[src/rtl/sha2ind_pkg.sv]
// sha2ind_pkg: state encoding and padding layout shared by the SHA-2 input sequencer.
package sha2ind_pkg;

    typedef enum logic [8:0] {
        S_CLR   = 9'b000000001,
        S_IDLE  = 9'b000000010,
        S_MSG   = 9'b000000100,
        S_WAITM = 9'b000001000,
        S_PAD   = 9'b000010000,
        S_WAITP = 9'b000100000,
        S_ZERO  = 9'b001000000,
        S_LEN   = 9'b010000000,
        S_WAITL = 9'b100000000
    } state_t;

    // The length word occupies the tail of the final block; zeros stop just before it.
    localparam int LEN_WORDS = 1;

    function automatic int last_idx(input int dec_w);
        return (1 << dec_w) - 1;
    endfunction

endpackage

[src/rtl/sha2indctrl_if.sv]
// sha2indctrl_if: word-input, datapath-strobe and block-output signals of the input sequencer.
interface sha2indctrl_if #(
    parameter int DEC_W  = 3,
    parameter int BCNT_W = 16
);
    logic              pkt_valid, pkt_last, pkt_rdy;
    logic [DEC_W-1:0]  idx;
    logic              st_pkt, clr, pad_pkt, zero_pkt, mgln_pkt;
    logic              blk_valid, blk_last, blk_ack, busy;
    logic [BCNT_W-1:0] blk_cnt;

    modport master (
        output pkt_valid, pkt_last, idx, blk_ack,
        input  pkt_rdy, st_pkt, clr, pad_pkt, zero_pkt, mgln_pkt, blk_valid, blk_last, blk_cnt, busy
    );

    modport slave (
        input  pkt_valid, pkt_last, idx, blk_ack,
        output pkt_rdy, st_pkt, clr, pad_pkt, zero_pkt, mgln_pkt, blk_valid, blk_last, blk_cnt, busy
    );
endinterface

[src/rtl/sha2ind_bcnt.sv]
// sha2ind_bcnt: per-message block counter; clr wins over count-up.
module sha2ind_bcnt #(
    parameter int BCNT_W = 16
) (
    input  logic              clk,
    input  logic              rst,
    input  logic              clr_i,
    input  logic              c_up_i,
    output logic [BCNT_W-1:0] cnt_o
);
    logic [BCNT_W-1:0] cnt_q, cnt_d;

    always_comb cnt_d = clr_i ? '0 : c_up_i ? cnt_q + 1'b1 : cnt_q;

    always_ff @(posedge clk) begin
        if (rst) cnt_q <= '0;
        else     cnt_q <= cnt_d;
    end

    assign cnt_o = cnt_q;
endmodule

[src/rtl/sha2indctrl.sv]
// sha2indctrl: sequences message words, pad, zero and length words into 8-word blocks
// and hands each finished block to the compression stage.
module sha2indctrl
    import sha2ind_pkg::*;
#(
    parameter int DEC_W  = 3,
    parameter int BCNT_W = 16
) (
    input logic         clk,
    input logic         rst,
    sha2indctrl_if.slave bus
);
    localparam logic [DEC_W-1:0] LAST = DEC_W'(last_idx(DEC_W));
    localparam logic [DEC_W-1:0] PRE  = DEC_W'(last_idx(DEC_W) - LEN_WORDS);

    state_t            state_q, state_d;
    logic              pp_q, pp_d;
    logic              in_st, acc, at_last, at_pre, wait_st;
    logic [BCNT_W-1:0] cnt;

    always_ff @(posedge clk) begin
        if (rst) begin
            state_q <= S_CLR;
            pp_q    <= 1'b0;
        end else begin
            state_q <= state_d;
            pp_q    <= pp_d;
        end
    end

    // pp remembers that the last word filled a block, so padding follows the ack.
    always_comb begin
        in_st   = state_q == S_IDLE || state_q == S_MSG;
        acc     = in_st && bus.pkt_valid;
        at_last = bus.idx == LAST;
        at_pre  = bus.idx == PRE;
        pp_d    = acc && at_last ? bus.pkt_last : pp_q;
        state_d = state_q;
        case (state_q)
            S_CLR:         state_d = S_IDLE;
            S_IDLE, S_MSG: if (acc) state_d = at_last ? S_WAITM : bus.pkt_last ? S_PAD : S_MSG;
            S_WAITM:       if (bus.blk_ack) state_d = pp_q ? S_PAD : S_MSG;
            S_PAD:         state_d = at_last ? S_WAITP : at_pre ? S_LEN : S_ZERO;
            S_WAITP:       if (bus.blk_ack) state_d = S_ZERO;
            S_ZERO:        if (at_pre) state_d = S_LEN;
            S_LEN:         state_d = S_WAITL;
            S_WAITL:       if (bus.blk_ack) state_d = S_CLR;
            default:       state_d = S_CLR;
        endcase
    end

    always_comb begin
        wait_st       = state_q inside {S_WAITM, S_WAITP, S_WAITL};
        bus.pkt_rdy   = !rst && in_st;
        bus.st_pkt    = !rst && (acc || state_q inside {S_PAD, S_ZERO, S_LEN});
        bus.pad_pkt   = !rst && state_q == S_PAD;
        bus.zero_pkt  = !rst && state_q == S_ZERO;
        bus.mgln_pkt  = !rst && state_q == S_LEN;
        bus.clr       = !rst && state_q == S_CLR;
        bus.blk_valid = !rst && wait_st;
        bus.blk_last  = !rst && state_q == S_WAITL;
        bus.busy      = !rst && !(state_q inside {S_CLR, S_IDLE});
        bus.blk_cnt   = rst ? '0 : cnt;
    end

    sha2ind_bcnt #(.BCNT_W(BCNT_W)) u_bcnt (
        .clk   (clk),
        .rst   (rst),
        .clr_i (bus.clr),
        .c_up_i(bus.blk_ack && wait_st),
        .cnt_o (cnt)
    );
endmodule

[src/flat_wrapper.sv]
// flat-port wrapper written by rule: the top's interface ports become plain ports
module sha2indctrl_flat import sha2ind_pkg::*;
#(
    parameter int DEC_W  = 3,
    parameter int BCNT_W = 16
)
  (clk, rst, bus_pkt_valid, bus_pkt_last, bus_idx, bus_blk_ack, bus_pkt_rdy, bus_st_pkt, bus_clr, bus_pad_pkt, bus_zero_pkt, bus_mgln_pkt, bus_blk_valid, bus_blk_last, bus_blk_cnt, bus_busy);
  sha2indctrl_if #(.DEC_W(DEC_W), .BCNT_W(BCNT_W)) bus_i ();
  input logic clk;
  input logic rst;
  input wire logic [$bits(bus_i.pkt_valid)-1:0] bus_pkt_valid;
  input wire logic [$bits(bus_i.pkt_last)-1:0] bus_pkt_last;
  input wire logic [$bits(bus_i.idx)-1:0] bus_idx;
  input wire logic [$bits(bus_i.blk_ack)-1:0] bus_blk_ack;
  output wire logic [$bits(bus_i.pkt_rdy)-1:0] bus_pkt_rdy;
  output wire logic [$bits(bus_i.st_pkt)-1:0] bus_st_pkt;
  output wire logic [$bits(bus_i.clr)-1:0] bus_clr;
  output wire logic [$bits(bus_i.pad_pkt)-1:0] bus_pad_pkt;
  output wire logic [$bits(bus_i.zero_pkt)-1:0] bus_zero_pkt;
  output wire logic [$bits(bus_i.mgln_pkt)-1:0] bus_mgln_pkt;
  output wire logic [$bits(bus_i.blk_valid)-1:0] bus_blk_valid;
  output wire logic [$bits(bus_i.blk_last)-1:0] bus_blk_last;
  output wire logic [$bits(bus_i.blk_cnt)-1:0] bus_blk_cnt;
  output wire logic [$bits(bus_i.busy)-1:0] bus_busy;
  assign bus_i.pkt_valid = bus_pkt_valid;
  assign bus_i.pkt_last = bus_pkt_last;
  assign bus_i.idx = bus_idx;
  assign bus_i.blk_ack = bus_blk_ack;
  assign bus_pkt_rdy = bus_i.pkt_rdy;
  assign bus_st_pkt = bus_i.st_pkt;
  assign bus_clr = bus_i.clr;
  assign bus_pad_pkt = bus_i.pad_pkt;
  assign bus_zero_pkt = bus_i.zero_pkt;
  assign bus_mgln_pkt = bus_i.mgln_pkt;
  assign bus_blk_valid = bus_i.blk_valid;
  assign bus_blk_last = bus_i.blk_last;
  assign bus_blk_cnt = bus_i.blk_cnt;
  assign bus_busy = bus_i.busy;
  sha2indctrl #(.DEC_W(DEC_W), .BCNT_W(BCNT_W)) u_core (.clk(clk), .rst(rst), .bus(bus_i));
endmodule
[config.mk]
export PLATFORM = asap7
export DESIGN_NAME = sha2indctrl_flat
export DESIGN_NICKNAME = d
export VERILOG_FILES = /design/src/rtl/sha2ind_pkg.sv /design/src/rtl/sha2indctrl_if.sv /design/src/rtl/sha2ind_bcnt.sv /design/src/rtl/sha2indctrl.sv /design/src/flat_wrapper.sv
export SDC_FILE = /design/constraint.sdc
export NUM_CORES = 1
export LEC_CHECK = 0
export BUFFER_PORTS_ARGS = -buffer_cell BUFx4_ASAP7_75t_R
export CAP_MARGIN = 20
export CELL_PAD_IN_SITES_DETAIL_PLACEMENT = 0
export CELL_PAD_IN_SITES_GLOBAL_PLACEMENT = 1
export CORE_MARGIN = 3
export CORE_UTILIZATION = 30
export CORNER = BC
export CTS_CLUSTER_SIZE = 16
export DETAILED_ROUTE_END_ITERATION = 10
export PLACE_DENSITY = 0.61
export SETUP_SLACK_MARGIN = 15.0
export SYNTH_ARGS = -nofsm -noshare
export SYNTH_HDL_FRONTEND = slang
export SYNTH_SLANG_ARGS = --single-unit
[constraint.sdc]
# times in ps, capacitances in fF
create_clock -name clk -period 280 [get_ports clk]
set_input_delay 42 -clock clk [delete_from_list [all_inputs] [get_ports clk]]
set_output_delay 42 -clock clk [all_outputs]
set_load 10 [all_outputs]
[asap7_excerpts/config.mk]
# Excerpt of asap7/config.mk
# A value set with ?= is a default, which the design's own settings replace.
export DONT_USE_CELLS          = *x1p*_ASAP7* *xp*_ASAP7*
export DONT_USE_CELLS          += SDF* ICG*
export IO_PLACER_H             ?= M4
export IO_PLACER_V             ?= M5
export PLACE_DENSITY ?= 0.60
export MIN_ROUTING_LAYER       ?= M2
export MIN_CLK_ROUTING_LAYER   ?= M4
export MAX_ROUTING_LAYER       ?= M7
[asap7_excerpts/tech.lef]
# Excerpt of asap7/lef/asap7_tech_1x_201209.lef
LAYER M1
  TYPE ROUTING ;
  DIRECTION VERTICAL ;
  PITCH 0.036 ;
  WIDTH 0.018 ;
END M1
LAYER M2
  TYPE ROUTING ;
  DIRECTION HORIZONTAL ;
  WIDTH 0.018 ;
  PITCH 0.045 0.036 ;
END M2
LAYER M3
  TYPE ROUTING ;
  DIRECTION VERTICAL ;
  PITCH 0.036 ;
  WIDTH 0.018 ;
END M3
LAYER M4
  TYPE ROUTING ;
  DIRECTION HORIZONTAL ;
  PITCH 0.048 ;
  WIDTH 0.024 ;
END M4
LAYER M5
  TYPE ROUTING ;
  DIRECTION VERTICAL ;
  PITCH 0.048 ;
  WIDTH 0.024 ;
END M5
LAYER M6
  TYPE ROUTING ;
  DIRECTION HORIZONTAL ;
  PITCH 0.064 ;
  WIDTH 0.032 ;
END M6
LAYER M7
  TYPE ROUTING ;
  DIRECTION VERTICAL ;
  PITCH 0.064 ;
  WIDTH 0.032 ;
  TYPE ROUTING ;
  DIRECTION VERTICAL ;
END M7
# Excerpt of asap7/lef/asap7sc7p5t_28_R_1x_220121a.lef
SITE asap7sc7p5t
  CLASS CORE ;
  SIZE 0.054 BY 0.270 ;
END asap7sc7p5t
[asap7_excerpts/setRC.tcl]
# Excerpt of asap7/setRC.tcl
# Resistance in kohm and capacitance in fF, per um of wire. Final timing uses extracted values instead.
set_layer_rc -layer M2 -resistance 4.62311E-02 -capacitance 1.84542E-01
set_layer_rc -layer M3 -resistance 3.63251E-02 -capacitance 1.53955E-01
set_layer_rc -layer M4 -resistance 2.03083E-02 -capacitance 1.89434E-01
set_layer_rc -layer M5 -resistance 1.93005E-02 -capacitance 1.71593E-01
set_layer_rc -layer M6 -resistance 1.18619E-02 -capacitance 1.76146E-01
set_layer_rc -layer M7 -resistance 1.25311E-02 -capacitance 1.47030E-01
set_wire_rc -signal -resistance 3.23151E-02 -capacitance 1.73323E-01
set_wire_rc -clock -resistance 5.13971E-02 -capacitance 1.44549E-01
[asap7_excerpts/cells.lib]
/* Parts of the Liberty data used for synthesis and timing (excerpt, values as in the source).
   Cells: for some kinds of gate, the type with the most total area after synthesis of run 1. Some
   cells of the worst setup path after layout of run 1 are included. Delay tables are given for some
   arcs of that path, cut to the rows and columns near its slews and loads. Further tables are
   examples, with their first few index points only. All files have the units and conditions of the
   first. Other cells, attributes and tables are omitted. */
/* asap7/lib/NLDM/asap7sc7p5t_INVBUF_RVT_FF_nldm_220122.lib.gz */
library (asap7sc7p5t_INVBUF_RVT_FF_nldm_211120) {
  delay_model : table_lookup;
  capacitive_load_unit (1,ff);
  leakage_power_unit : "1pW";
  time_unit : "1ps";
  voltage_unit : "1V";
  nom_temperature : 0;
  nom_voltage : 0.77;
  operating_conditions (PVT_0P77V_0C) {
    process : 1;
    temperature : 0;
    voltage : 0.77;
  }
  lu_table_template (delay_template_7x7_x1) {
    variable_1 : input_net_transition;
    variable_2 : total_output_net_capacitance;
  }
  cell (BUFx3_ASAP7_75t_R) {
    area : 0.08748;
    pin (Y) {
      direction : output;
      function : "A";
      max_capacitance : 92.16;
      timing () {
        related_pin : "A";
        timing_sense : positive_unate;
        timing_type : combinational;
        cell_rise (delay_template_7x7_x1) {
          index_1 ("10, 20, 40, 80");
          index_2 ("2.88, 5.76");
          values ( \
            "14.7776, 17.6644", \
            "17.495, 20.3944", \
            "21.1285, 24.0605", \
            "25.8579, 28.8689" \
          );
        }
      }
    }
    pin (A) {
      direction : input;
      capacitance : 0.693513;
      rise_capacitance : 0.693366;
      fall_capacitance : 0.693513;
    }
  }
  cell (BUFx4_ASAP7_75t_R) {
    area : 0.10206;
    pin (Y) {
      direction : output;
      function : "A";
      max_capacitance : 184.32;
      timing () {
        related_pin : "A";
        timing_sense : positive_unate;
        timing_type : combinational;
        cell_rise (delay_template_7x7_x1) {
          index_1 ("5, 10, 20");
          index_2 ("5.76, 11.52");
          values ( \
            "20.6091, 25.1072", \
            "22.2241, 26.7628", \
            "25.2545, 29.7397" \
          );
        }
      }
    }
    pin (A) {
      direction : input;
      capacitance : 0.581966;
      rise_capacitance : 0.581966;
      fall_capacitance : 0.581489;
    }
  }
}
/* asap7/lib/NLDM/asap7sc7p5t_OA_RVT_FF_nldm_211120.lib.gz */
library (asap7sc7p5t_OA_RVT_FF_nldm_211120) {
  lu_table_template (delay_template_7x7_x1) {
    variable_1 : input_net_transition;
    variable_2 : total_output_net_capacitance;
  }
  cell (OA211x2_ASAP7_75t_R) {
    area : 0.11664;
    leakage_power () {
      value : 109.87;
    }
    pin (Y) {
      direction : output;
      function : "(A1 * B * C) + (A2 * B * C)";
      max_capacitance : 92.16;
    }
    pin (A1) {
      direction : input;
      capacitance : 0.541166;
      rise_capacitance : 0.536639;
      fall_capacitance : 0.541166;
    }
    pin (A2) {
      direction : input;
      capacitance : 0.570419;
      rise_capacitance : 0.570067;
      fall_capacitance : 0.570419;
    }
    pin (B) {
      direction : input;
      capacitance : 0.437017;
      rise_capacitance : 0.437017;
      fall_capacitance : 0.430291;
    }
    pin (C) {
      direction : input;
      capacitance : 0.447261;
      rise_capacitance : 0.447261;
      fall_capacitance : 0.439142;
    }
  }
  cell (OA21x2_ASAP7_75t_R) {
    area : 0.10206;
    pin (Y) {
      direction : output;
      function : "(A1 * B) + (A2 * B)";
      max_capacitance : 92.16;
      timing () {
        related_pin : "A2";
        timing_sense : positive_unate;
        timing_type : combinational;
        cell_rise (delay_template_7x7_x1) {
          index_1 ("10, 20, 40");
          index_2 ("1.44, 2.88");
          values ( \
            "16.5926, 19.1316", \
            "19.3188, 21.8512", \
            "23.0486, 25.6471" \
          );
        }
      }
    }
    pin (A1) {
      direction : input;
      capacitance : 0.618357;
      rise_capacitance : 0.61012;
      fall_capacitance : 0.618357;
    }
    pin (A2) {
      direction : input;
      capacitance : 0.64849;
      rise_capacitance : 0.64849;
      fall_capacitance : 0.648421;
    }
    pin (B) {
      direction : input;
      capacitance : 0.636321;
      rise_capacitance : 0.636321;
      fall_capacitance : 0.629252;
    }
  }
}
/* asap7/lib/NLDM/asap7sc7p5t_SIMPLE_RVT_FF_nldm_211120.lib.gz */
library (asap7sc7p5t_SIMPLE_RVT_FF_nldm_250407) {
  lu_table_template (delay_template_7x7) {
    variable_1 : input_net_transition;
    variable_2 : total_output_net_capacitance;
  }
  power_lut_template (power_template_7x7) {
    variable_1 : input_transition_time;
    variable_2 : total_output_net_capacitance;
  }
  cell (AND2x2_ASAP7_75t_R) {
    area : 0.08748;
    cell_leakage_power : 91.3895;
    leakage_power () {
      value : 91.3895;
    }
    pin (Y) {
      direction : output;
      function : "(A * B)";
      max_capacitance : 92.16;
    }
    pin (A) {
      direction : input;
      capacitance : 0.565527;
      rise_capacitance : 0.565527;
      fall_capacitance : 0.554236;
    }
    pin (B) {
      direction : input;
      capacitance : 0.577011;
      rise_capacitance : 0.576139;
      fall_capacitance : 0.577011;
    }
  }
  cell (AND3x2_ASAP7_75t_R) {
    area : 0.10206;
    pin (Y) {
      direction : output;
      function : "(A * B * C)";
      max_capacitance : 92.16;
      timing () {
        related_pin : "A";
        timing_sense : positive_unate;
        timing_type : combinational;
        cell_rise (delay_template_7x7) {
          index_1 ("10, 20, 40");
          index_2 ("2.88, 5.76");
          values ( \
            "24.0122, 28.8687", \
            "26.776, 31.6239", \
            "31.2559, 36.2005" \
          );
        }
      }
    }
    pin (A) {
      direction : input;
      capacitance : 0.654126;
      rise_capacitance : 0.653265;
      fall_capacitance : 0.654126;
    }
    pin (B) {
      direction : input;
      capacitance : 0.612335;
      rise_capacitance : 0.612335;
      fall_capacitance : 0.60135;
    }
    pin (C) {
      direction : input;
      capacitance : 0.645518;
      rise_capacitance : 0.645518;
      fall_capacitance : 0.633676;
    }
  }
  cell (AND4x1_ASAP7_75t_R) {
    area : 0.10206;
    pin (Y) {
      direction : output;
      function : "(A * B * C * D)";
      max_capacitance : 46.08;
      timing () {
        related_pin : "D";
        timing_sense : positive_unate;
        timing_type : combinational;
        cell_rise (delay_template_7x7) {
          index_1 ("5, 10");
          index_2 ("1.44, 2.88");
          values ( \
            "24.4278, 29.2699", \
            "25.022, 29.858" \
          );
        }
      }
    }
    pin (A) {
      direction : input;
      capacitance : 0.65759;
      rise_capacitance : 0.656388;
      fall_capacitance : 0.65759;
    }
    pin (B) {
      direction : input;
      capacitance : 0.613859;
      rise_capacitance : 0.613859;
      fall_capacitance : 0.603316;
    }
    pin (C) {
      direction : input;
      capacitance : 0.612111;
      rise_capacitance : 0.612111;
      fall_capacitance : 0.600632;
    }
    pin (D) {
      direction : input;
      capacitance : 0.630056;
      rise_capacitance : 0.630056;
      fall_capacitance : 0.617848;
    }
  }
  cell (NOR2x1_ASAP7_75t_R) {
    area : 0.08748;
    cell_leakage_power : 45.8729;
    leakage_power () {
      value : 45.8729;
    }
    pin (Y) {
      direction : output;
      function : "(!A * !B)";
      max_capacitance : 46.08;
      internal_power () {
        related_pin : "B";
        rise_power (power_template_7x7) {
          index_1 ("5, 10");
          index_2 ("0.72, 1.44, 2.88");
          values ( \
            "0.582777, 0.596245, 0.607077", \
            "0.567803, 0.578972, 0.593691" \
          );
        }
      }
    }
    pin (A) {
      direction : input;
      capacitance : 1.08944;
      rise_capacitance : 1.05275;
      fall_capacitance : 1.08944;
    }
    pin (B) {
      direction : input;
      capacitance : 1.10419;
      rise_capacitance : 1.10419;
      fall_capacitance : 1.10223;
    }
  }
  cell (XNOR2x2_ASAP7_75t_R) {
    area : 0.16038;
    cell_leakage_power : 154.365;
    leakage_power () {
      value : 154.365;
    }
    pin (Y) {
      direction : output;
      function : "(A * B) + (!A * !B)";
      max_capacitance : 92.16;
    }
    pin (A) {
      direction : input;
      capacitance : 1.08224;
      rise_capacitance : 1.07583;
      fall_capacitance : 1.08224;
    }
    pin (B) {
      direction : input;
      capacitance : 1.01434;
      rise_capacitance : 1.01434;
      fall_capacitance : 0.918217;
    }
  }
}
/* asap7/lib/NLDM/asap7sc7p5t_SEQ_RVT_FF_nldm_220123.lib */
library (asap7sc7p5t_SEQ_RVT_FF_nldm_220123) {
  lu_table_template (delay_template_7x7) {
    variable_1 : input_net_transition;
    variable_2 : total_output_net_capacitance;
  }
  power_lut_template (passive_power_template_7x1) {
    variable_1 : input_transition_time;
  }
  cell (DFFHQNx1_ASAP7_75t_R) {
    area : 0.2916;
    leakage_power () {
      value : 150.698;
    }
    pin (QN) {
      direction : output;
      function : "IQN";
      max_capacitance : 46.08;
      timing () {
        related_pin : "CLK";
        timing_sense : non_unate;
        timing_type : rising_edge;
        cell_rise (delay_template_7x7) {
          index_1 ("20, 40");
          index_2 ("0.72, 1.44, 2.88");
          values ( \
            "37.8917, 41.225, 46.6707", \
            "41.5975, 44.9369, 50.3807" \
          );
        }
      }
    }
    pin (CLK) {
      direction : input;
      capacitance : 0.52201;
      rise_capacitance : 0.517449;
      fall_capacitance : 0.52201;
      internal_power () {
        when : "(!D * !QN)";
        fall_power (passive_power_template_7x1) {
          index_1 ("5, 10");
          values ( \
            "0.729938, 0.724046" \
          );
        }
      }
    }
    pin (D) {
      direction : input;
      capacitance : 0.62135;
      rise_capacitance : 0.62135;
      fall_capacitance : 0.619256;
    }
    ff (IQN,IQNN) {
      clocked_on : "CLK";
      next_state : "!D";
    }
  }
}
==> Cells and area after synthesis of run 1, for the excerpt's cell types <==
{ "synth_cell_usage": {"columns": ["cell_type", "count", "area_um2"], "rows": [
  ["DFFHQNx1", 26, 7.582],
  ["NOR2x1", 21, 1.837],
  ["AND2x2", 20, 1.750],
  ["XNOR2x2", 8, 1.283],
  ["OA211x2", 10, 1.166],
  ["AND4x1", 8, 0.816],
  ["OA21x2", 7, 0.714],
  ["BUFx3", 5, 0.437],
  ["AND3x2", 2, 0.204],
  ["types not in the excerpt (23)", 106, 9.739],
  ["total", 213, 25.530]
]} }

==> Slew, load and delay along the final worst setup path of run 1 <==
Extracted parasitics: loads include the wires, and delays are computed at the effective capacitance, not at the whole load.
{ "layout_launch": {"path_type": "register -> output", "launch_clock_arrival_ps": 38.4} }
{ "layout_path_arcs": {"columns": ["cell_type", "arc", "edges", "wire_delay_in_ps", "input_slew_ps", "load_cap_fF", "arc_delay_ps", "out_arrival_ps"], "rows": [
  ["DFFHQNx1", "CLK to QN", "rise to rise", 0.0, 36.0, 2.29, 47.4, 85.7],
  ["BUFx3", "A to Y", "rise to rise", 0.1, 22.6, 3.07, 18.1, 103.9],
  ["AND4x1", "D to Y", "rise to rise", 0.3, 10.0, 1.81, 26.2, 130.3],
  ["BUFx3", "A to Y", "rise to rise", 0.3, 17.8, 3.84, 17.7, 148.3],
  ["AND3x2", "A to Y", "rise to rise", 0.5, 11.5, 2.91, 24.3, 173.2],
  ["OA21x2", "A2 to Y", "rise to rise", 0.3, 15.0, 0.83, 16.8, 190.3],
  ["BUFx4", "A to Y", "rise to rise", 0.1, 7.9, 10.28, 24.3, 214.7]
]} }
{ "layout_capture": {"t_arrival_ps": 216.2, "required_time_ps": 238.0, "path_slack_ps": 21.8} }

==> results of run 1 <==
[cells by family (layout without fill, tap and decap cells)]
group                  count (synthesis)  in the layout  synth area share (%)
XOR/XNOR                              11             11                  6.91
flip-flops                            26             26                  29.7
AND/OR/NAND/NOR                      100            100                  37.2
buffers and inverters                 35             85                  7.94
AO/OA/AOI/OAI                         41             41                  18.3
[metrics by stage]
step	utilization [%]	std cells
after floorplan	-	213
final	40.2	329
after CTS	38.7	317
after detailed placement	37.0	305
after global routing	40.2	329
after global placement	37.0	305
[path summary, 6_finish.rpt]
kind,end,depth (start not counted)
max,bus_blk_valid,6
min,u_core.state_q[3]$_SDFFE_PP0P_,2
max reg2reg,u_core.u_bcnt.cnt_o[8]$_SDFFE_PP0P_,8
min reg2reg,u_core.u_bcnt.cnt_o[10]$_SDFFE_PP0P_,2
[layout make-up]
| cell class | count | area, um2 | area share [%] |
|---|---|---|---|
| multi-input combinational | 152 | 16.3 | 49.5 |
| sequential | 26 | 7.61 | 23.2 |
| timing repair buffer | 58 | 5.76 | 17.5 |
| tap | 66 | 1.92 | 5.86 |
| inverter | 23 | 1.01 | 3.06 |
| clock buffer | 3 | 0.219 | 0.666 |
| clock inverter | 1 | 0.0729 | 0.222 |
[layer usage]
| layer | GRT usage (%) | part of all wire, % | vias up |
|---|---|---|---|
| M6 | 0 | 0 | 0 |
| M4 | 1.00 | 7.5 | 16 |
| M5 | 1.16 | 4.1 | 0 |
| M1 | - | - | 842 |
| M3 | 6.02 | 47 | 99 |
| M2 | 6.99 | 41 | 1087 |
| M7 | 0 | 0 | - |
[power groups by stage]
stage                     Clock (mW)  Combinational [mW]  Sequential, mW
after global routing          0.0698               0.198           0.159
after floorplan                    0               0.139           0.159
after global placement             0               0.162           0.164
final                         0.0639               0.191           0.159
after CTS                     0.0662               0.185           0.159
after detailed placement           0               0.160           0.164
[cell usage after synthesis (5+ instances only)]
master    count  area (um2)
AND3x1       15        1.31
OR2x2         5       0.437
AND2x2       20        1.75
XNOR2x2       8        1.28
OA21x2        7       0.714
AND4x1        8       0.816
BUFx2         6       0.437
NAND2x1       8       0.700
BUFx3         5       0.437
NOR2x1       21        1.84
AO21x1       10       0.875
OA211x2      10        1.17
DFFHQNx1     26        7.58
INVx1        23        1.01
OR3x1         5       0.437
[timing repair]
action                     in CTS  in global routing
setup endpoints to repair       2                  2
hold buffers                    0                  0
setup buffers                   8                 12
pin swaps                       2                  2
gates resized for setup         9                  3
[sequential cells by signal, indices dropped and copies added (netlist names)]
signal / flops
u_core.pp_q: 1
u_core.u_bcnt.cnt_o: 16
u_core.state_q: 9
[worst max-delay path, delay by kind of cell, from the launching register on]
kind	cells	cell delay, ps
buf+inv	3	60
simple gates	2	50
flops	1	47
compound gates	1	17
==> flow_summary_export.csv, run 1 <==
group,metric,value,unit
detailed_routing,drt_pass1_iterations,3,
worst_setup_path,startpoint_type,"register",
worst_setup_path,path_class,"register to primary output",
run_status,status,"completed",
timing,fmax,3.87,GHz
global_routing,grt_pass1_vias,1852,
timing,relSlewSlack,78.8,%
layout,drive_gt1_share,48.3,%
timing,setup_slack,21.8,ps
clocking,worstSkewPairLatency,39,ps
floorplanning,die_h,15.2,um
timing,fin_skew,3.72,ps
pwr,p_total,0.414,mW
detailed_routing,wl,630,um
pwr,combPwrFrac,46.2,%
worst_setup_path,path_common_cell,"BUFx3",
pwr,p_int,0.258,mW
detailed_routing,vias,2044,
min_path,hold_path_class,"input port to register",
timing,hold_viol,0,
detailed_routing,drt_iter0_drc,54,
pwr,leakage,24.2,nW
pwr,p_sw_share,37.6,%
detailed_routing,antenna_left,0,
place,gp_congestion,0.517,
logic_synthesis,synth_warnings,1,
logic_synthesis,syn_inst,213,
timing,worstMarginPinSlew,68.0,ps
place,port_buffers,32,
floorplanning,pin_count,33,
worst_setup_path,slowest_delay,47,ps
logic_synthesis,ys_types,32,
layout,final_nets,272,
clocking,clock-sinks,26,
detailed_routing,m4WireLength,47,um
global_routing,grt.total_usage,3.13,%
worst_setup_path,crit_start,"u_core.state_q[4]$_SDFFE_PP0P_",
pwr,ir_drop,2120,uV
detailed_routing,vias_per_cell,6.21,
place,dp_hpwl,471,um
timing,drv_slew,0,
worst_setup_path,r2r-start,"u_core.state_q[2]$_SDFFE_PP0P_",
logic_synthesis,async_flop_share,0,%
global_routing,grt_overflow_total,0,
floorplanning,chipWidth,15.2,um
place,place_area,30.2,um2
timing,min_period_over_period,92.2,%
floorplanning,row_count,33,
clocking,root_buffer,"BUFx2",
worst_setup_path,critPathRequiredTime,238,ps
clocking,tritoncts,"done",
floorplanning,start_util,31.2,%
pwr,seqPwrFrac,38.4,%
run,max_cap_violations,0,
worst_setup_path,crit_slowest_cell,"DFFHQNx1",
timing,setup_viol,0,
detailed_routing,routedWlPerCell,1.91,um
logic_synthesis,ys_ff_latch,26,
timing,fin_crit,258,ps
layout,nFillCells,414,
clocking,cts_buffers,3,
logic_synthesis,synth_ff_type,"DFFHQNx1",
worst_setup_path,cp-end-kind,"primary output",
logic_synthesis,avgSynthCellArea,0.120,um2
layout,syn2layout_area_growth,28.7,%
layout,num_antenna_cells,0,
global_routing,grt_pass1_wl,951,um
clocking,cts_buffer_depth,2,
timing,timing.hold.ws,23.5,ps
logic_synthesis,syn_area,25.5,um2
clocking,h-tree-depth,1,
pwr,power_density,12600,nW/um2
pwr,clockPowerShare,15.4,%
logic_synthesis,ys_seq_area_share,29.7,%
logic_synthesis,syn_nets,221,
pwr,p_switching,0.156,mW
timing,setup_tns,0,ps
timing,rsz0062_at_grt,"no",
floorplanning,core-area,81.8,um2
worst_setup_path,path_cells,"BUFx3 -> AND4x1 -> BUFx3 -> AND3x2 -> OA21x2 -> BUFx4",
worst_setup_path,worstPathMaxFanout,5,
place,pre_cts_ws,35.2,ps
detailed_routing,drc,0,
clocking,clk_pin_slew,36,ps
layout,final_common_cell,"BUFx4",
min_path,hold_start,"rst",
detailed_routing,route.m3.wl,298,um
layout,postLayoutCellArea,32.8,um2
worst_setup_path,crit_arrival,216,ps
worst_setup_path,rrSetupSlack,38,ps
detailed_routing,wl_m2,257,um
layout,mostFrequentLayoutCells,"31 x BUFx4, 24 x DFFHQNx1, 23 x INVx1, 23 x BUFx3, 21 x NOR2x1",
global_routing,grt_start_max_net_pins,23,
floorplanning,dieArea,232,um2
(Power assumes the default switching activity.)
==> run 2: changes to the inputs <==
Settings changed: PLACE_DENSITY 0.61 to 0.68.
==> flow_summary_export.csv, run 2 (same netlist as run 1, synthesis figures left out) <==
group,metric,value,unit
global_routing,grt.total_usage,3.16,%
layout,final_util,39.7,%
clocking,cts_buffers,3,
timing,fmax,3.92,GHz
timing,hold_viol,0,
clocking,clock-sinks,26,
layout,final_nets,269,
clocking,clk_pin_slew,32,ps
timing,setup_tns,0,ps
timing,relSlewSlack,77.9,%
clocking,h-tree-depth,1,
place,port_buffers,32,
layout,syn2layout_area_growth,27.3,%
pwr,power_density,12600,nW/um2
timing,worstMarginPinSlew,70.6,ps
min_path,hold_path_class,"input port to register",
pwr,p_total,0.409,mW
place,dp_hpwl,472,um
worst_setup_path,r2r_cells,8,
clocking,tritoncts,"done",
worst_setup_path,worstPathMaxFanout,4,
layout,largest_reg_flops,16,
layout,final_common_cell,"BUFx4",
run_status,status,"completed",
pwr,ir_drop,3230,uV
detailed_routing,routedWlPerCell,1.87,um
worst_setup_path,path_class,"register to primary output",
min_path,hold_start,"rst",
worst_setup_path,r2r-start,"u_core.state_q[3]$_SDFFE_PP0P_",
timing,min_period_over_period,91.2,%
worst_setup_path,crit_start,"u_core.state_q[1]$_SDFFE_PP0P_",
clocking,worstSkewPairLatency,38,ps
layout,mostFrequentLayoutCells,"31 x BUFx4, 25 x DFFHQNx1, 23 x INVx1, 23 x BUFx3, 21 x NOR2x1",
worst_setup_path,r2r-end,"u_core.u_bcnt.cnt_o[8]$_SDFFE_PP0P_",
timing,setup_viol,0,
detailed_routing,antenna_left,0,
place,gp_congestion,0.532,
floorplanning,dieArea,232,um2
global_routing,grt_overflow_total,0,
global_routing,grt_start_max_net_pins,23,
detailed_routing,drc,0,
clocking,cts_buffer_depth,2,
worst_setup_path,crit_end,"bus_st_pkt",
timing,fin_skew,2.78,ps
floorplanning,row_count,33,
timing,rsz0062_at_grt,"no",
layout,num_antenna_cells,0,
pwr,leakage,23.4,nW
clocking,root_buffer,"BUFx2",
global_routing,grt_pass1_wl,939,um
run,max_cap_violations,0,
layout,drive_gt1_share,47.3,%
worst_setup_path,critPathRequiredTime,238,ps
detailed_routing,vias_per_cell,6.22,
worst_setup_path,startpoint_type,"register",
detailed_routing,drt_iter0_drc,39,
worst_setup_path,cp-end-kind,"primary output",
timing,timing.hold.ws,25.5,ps
floorplanning,core-area,81.8,um2
floorplanning,pin_count,33,
global_routing,grt_pass1_vias,1840,
timing,drv_slew,0,
timing,fin_crit,255,ps
floorplanning,die_h,15.2,um
worst_setup_path,rrSetupSlack,41,ps
detailed_routing,vias,2027,
floorplanning,start_util,31.2,%
detailed_routing,drt_pass1_iterations,4,
floorplanning,chipWidth,15.2,um
detailed_routing,wl,610,um
worst_setup_path,crit_arrival,213,ps
[run 2: report_power, final]
part	total (mW)	switching, mW	internal [mW]
clock	0.0613	0.0445	0.0169
combinational	0.190	0.102	0.0885
sequential	0.158	0.00644	0.151
[run 2: per-stage QoR]
| stage | cell area, um2 | instances | setup slack [ps] |
|---|---|---|---|
| after CTS | 32.1 | 322 | 15.3 |
| after floorplan | 25.5 | 213 | 59.1 |
| after detailed placement | 30.2 | 305 | 47.0 |
| after global routing | 32.5 | 326 | 15.0 |
| after global placement | 30.2 | 305 | 46.8 |
| final | 32.5 | 326 | 24.6 |
[run 2: worst min path at each step]
stage                                            to  slack [ps]  depth (start not counted)
3_3_place_gp   u_core.u_bcnt.cnt_o[10]$_SDFFE_PP0P_          53                          2
6_report             u_core.state_q[3]$_SDFFE_PP0P_          26                          2
4_1_cts              u_core.state_q[3]$_SDFFE_PP0P_          26                          2
2_1_floorplan        u_core.state_q[3]$_SDFFE_PP0P_          50                          2
3_5_place_dp   u_core.u_bcnt.cnt_o[10]$_SDFFE_PP0P_          54                          2
5_1_grt              u_core.state_q[3]$_SDFFE_PP0P_          26                          2
[run 2: area by class of cell]
type	count	area [um2]
fill	399	49.3
clock inverter	1	0.0729
sequential	26	7.60
clock buffer	3	0.219
tap	66	1.92
inverter	23	1.01
timing repair buffer	55	5.32
multi-input combinational	152	16.4
[run 2: worst max-delay path, stage by stage (launching register included)]
cell and delay, ps:
DFFHQNx1 48, BUFx3 20, AND2x2 18, AND4x1 16
OR3x1 24, AO21x1 17, AND2x2 15, BUFx6f 16
[run 2: repair_timing]
| action | 4_1_cts | 5_1_grt |
|---|---|---|
| gates resized for setup | 8 | 2 |
| hold buffers | 0 | 0 |
| setup buffers | 13 | 4 |
| hold endpoints to repair | 0 | 0 |
| pin swaps | 1 | 3 |
| setup endpoints to repair | 2 | 1 |
[run 2: layer usage]
| layer | GRT usage (%) | vias to the layer above | wire length, um |
|---|---|---|---|
| M2 | 6.39 | 1074 | 241 |
| M7 | 0 | - | 0 |
| M6 | 0 | 0 | 0 |
| M5 | 0.900 | 0 | 22 |
| M1 | - | 836 | - |
| M4 | 2.08 | 14 | 67 |
| M3 | 6.07 | 103 | 279 |
==> run 3: changes to the inputs <==
Settings changed: ABC_AREA from default to 1, PLACE_DENSITY 0.68 to 0.67.
==> flow_summary_export.csv, run 3 <==
group,metric,value,unit
run_status,status,"completed",
clocking,cts_buffer_depth,2,
detailed_routing,drc,0,
min_path,hold_start,"bus_pkt_last",
clocking,root_buffer,"BUFx2",
logic_synthesis,ys_ff_latch,26,
pwr,ir_drop,3390,uV
worst_setup_path,r2r-end,"u_core.u_bcnt.cnt_o[3]$_SDFFE_PP0P_",
timing,fin_skew,3.32,ps
timing,min_period_over_period,93.0,%
worst_setup_path,slowest_delay,53,ps
timing,drv_slew,0,
min_path,holdPathStages,2,
place,dp_hpwl,553,um
worst_setup_path,r2r_cells,9,
timing,relSlewSlack,70.5,%
floorplanning,chipWidth,16.2,um
clocking,clk_pin_slew,34,ps
timing,hold_viol,0,
clocking,hold_buffers,0,
logic_synthesis,async_flop_share,0,%
logic_synthesis,yosysMostFrequentCell,"NOR2x1",
timing,setup_tns,0,ps
clocking,cts_buffers,3,
floorplanning,pin_count,33,
logic_synthesis,syn_nets,277,
worst_setup_path,critPathRequiredTime,238,ps
detailed_routing,routedWlPerCell,1.77,um
global_routing,grt_pass1_vias,2193,
timing,setup_slack,19.6,ps
worst_setup_path,cp-end-kind,"primary output",
detailed_routing,route.m3.wl,319,um
layout,num_antenna_cells,0,
detailed_routing,antenna_left,0,
logic_synthesis,synth.top_cells.by_count,"53 x NOR2x1, 38 x INVx1, 30 x NAND2x1",
clocking,h-tree-depth,1,
clocking,worstSkewPairLatency,38,ps
detailed_routing,wl,699,um
logic_synthesis,synth_ff_type,"DFFHQNx1",
layout,postLayoutCellArea,38.9,um2
floorplanning,die_h,16.2,um
layout,syn2layout_area_growth,24.2,%
floorplanning,core-area,98.7,um2
worst_setup_path,r2r-start,"u_core.state_q[5]$_SDFFE_PP0P_",
logic_synthesis,synth_warnings,1,
place,port_buffers,32,
worst_setup_path,worstPathMaxFanout,3,
detailed_routing,m4WireLength,59,um
clocking,tritoncts,"done",
detailed_routing,vias_per_cell,5.76,
pwr,leakage,26.1,nW
layout,fin_cells,396,
floorplanning,start_util,31.8,%
place,gp_congestion,0.559,
timing,timing.hold.ws,21.9,ps
floorplanning,dieArea,263,um2
place,placedCellCount,369,
layout,multiInputGateArea,21.3,um2
timing,fin_crit,260,ps
global_routing,grt.total_usage,3.22,%
floorplanning,row_count,36,
worst_setup_path,cp.buffers_inverters,2,
worst_setup_path,crit_arrival,218,ps
logic_synthesis,syn_inst,269,
timing,setup_viol,0,
min_path,hold_path_class,"input port to register",
place,pre_cts_ws,36.9,ps
logic_synthesis,avgSynthCellArea,0.116,um2
min_path,min_to,"u_core.pp_q$_SDFFE_PP0P_",
worst_setup_path,path_cells,"NAND2x2 -> BUFx3 -> NOR3x1 -> OAI21x1 -> NOR2x1 -> OA31x2 -> BUFx4",
layout,mostFrequentLayoutCells,"52 x NOR2x1, 36 x INVx1, 29 x BUFx4, 28 x NAND2x1, 28 x BUFx3",
logic_synthesis,synth_top_area_share,24.2,%
layout,nFillCells,481,
worst_setup_path,startpoint_type,"register",
layout,final_nets,334,
timing,worstMarginPinSlew,94.3,ps
layout,seq_area,7.67,um2
worst_setup_path,path_class,"register to primary output",
clocking,clock-sinks,26,
worst_setup_path,crit_slowest_cell,"DFFHQNx2",
detailed_routing,wl_m2,294,um
layout,final_common_cell,"NOR2x1",
timing,fmax,3.84,GHz
global_routing,grt_pass1_wl,1.10,mm
pwr,p_total,0.518,mW
layout,largest_reg_flops,16,
logic_synthesis,ys_seq_area_share,24.2,%
worst_setup_path,rrSetupSlack,47,ps
logic_synthesis,syn_area,31.3,um2
logic_synthesis,synth_area_leaders,"DFFHQNx1 24%, NOR2x1 15%, NAND2x1 8.4%, AOI21x1 7.1%, OAI21x1 6.0%",
timing,rsz0062_at_grt,"yes",
worst_setup_path,critPathTopFamily,"flip-flops",
place,place_area,36.2,um2
logic_synthesis,ys_types,31,
logic_synthesis,netlist.top_cell.by_area,"DFFHQNx1",
global_routing,grt_overflow_total,0,
detailed_routing,vias,2279,
worst_setup_path,path_depth,7,
run,max_cap_violations,0,
pwr,power_density,13300,nW/um2
layout,drive_gt1_share,35.8,%
global_routing,grt_start_max_net_pins,22,
layout,final_util,39.5,%
detailed_routing,drt_iter0_drc,29,
detailed_routing,drt_pass1_iterations,3,
==> run 3: cell types whose count changed after synthesis, moves of 7 or more <==
cell,before,now
AOI21x1,1,19
AND2x2,20,12
OAI21x1,4,16
NOR2x1,21,53
AO21x1,10,3
NAND2x1,8,30
OA211x2,10,0
XNOR2x2,8,0
INVx1,23,38
==> run 3: worst max-delay path by stage <==
stage / from / end / slack [ps]
final: u_core.state_q[3]$_SDFFE_PP0P_ / bus_st_pkt / 20
after global routing: u_core.state_q[8]$_SDFFE_PP0P_ / bus_st_pkt / 12
after detailed placement: u_core.state_q[8]$_SDFFE_PP0P_ / bus_st_pkt / 37
after floorplan: u_core.state_q[5]$_SDFFE_PP0P_ / bus_busy / 24
after global placement: u_core.state_q[8]$_SDFFE_PP0P_ / bus_blk_valid / 39
after CTS: u_core.state_q[8]$_SDFFE_PP0P_ / bus_st_pkt / 15
==> run 3: kinds of logic after synthesis <==
group | synth area share (%)
AOI/OAI and AO/OA | 17.5
DFF | 24.2
buffers and inverters | 8.56
and+or+nand+nor | 45.6
xor gates and xnor gates | 4.14
==> run 3: layout make-up <==
class,instances,share of cell area (%)
clock buffer,3,0.562
inverter,40,4.87
multi-input combinational,195,54.6
timing repair buffer,60,14.9
sequential,26,19.7
tap,72,5.39
==> run 3: report_power, final <==
part           switching (mW)  total [mW]  internal [mW]
logic                   0.176       0.291          0.114
clock network          0.0445      0.0593         0.0148
registers              0.0107       0.168          0.158
==> run 3: worst reg2reg max path, delay by kind of cell (launching register included) <==
| kind | cells | stage delay (ps) |
|---|---|---|
| AND/OR/NAND/NOR | 6 | 122 |
| buffers and inverters | 2 | 36 |
| flip-flops | 1 | 51 |
| AO/OA/AOI/OAI | 1 | 16 |
==> run 3: layer usage <==
layer | share of wire (%) | vias up | global-route usage, %
M5 | 3.6 | 0 | 1.08
M7 | 0 | - | 0
M2 | 42 | 1207 | 7.25
M3 | 46 | 85 | 6.11
M1 | - | 963 | -
M6 | 0 | 0 | 0
M4 | 8.4 | 24 | 1.20
==> run 3: what timing repair did <==
action	4_1_cts	5_1_grt
setup endpoints to repair	3	4
resized for setup	9	7
endpoints found under the hold margin	0	0
pin swaps	7	7
setup buffers	19	5
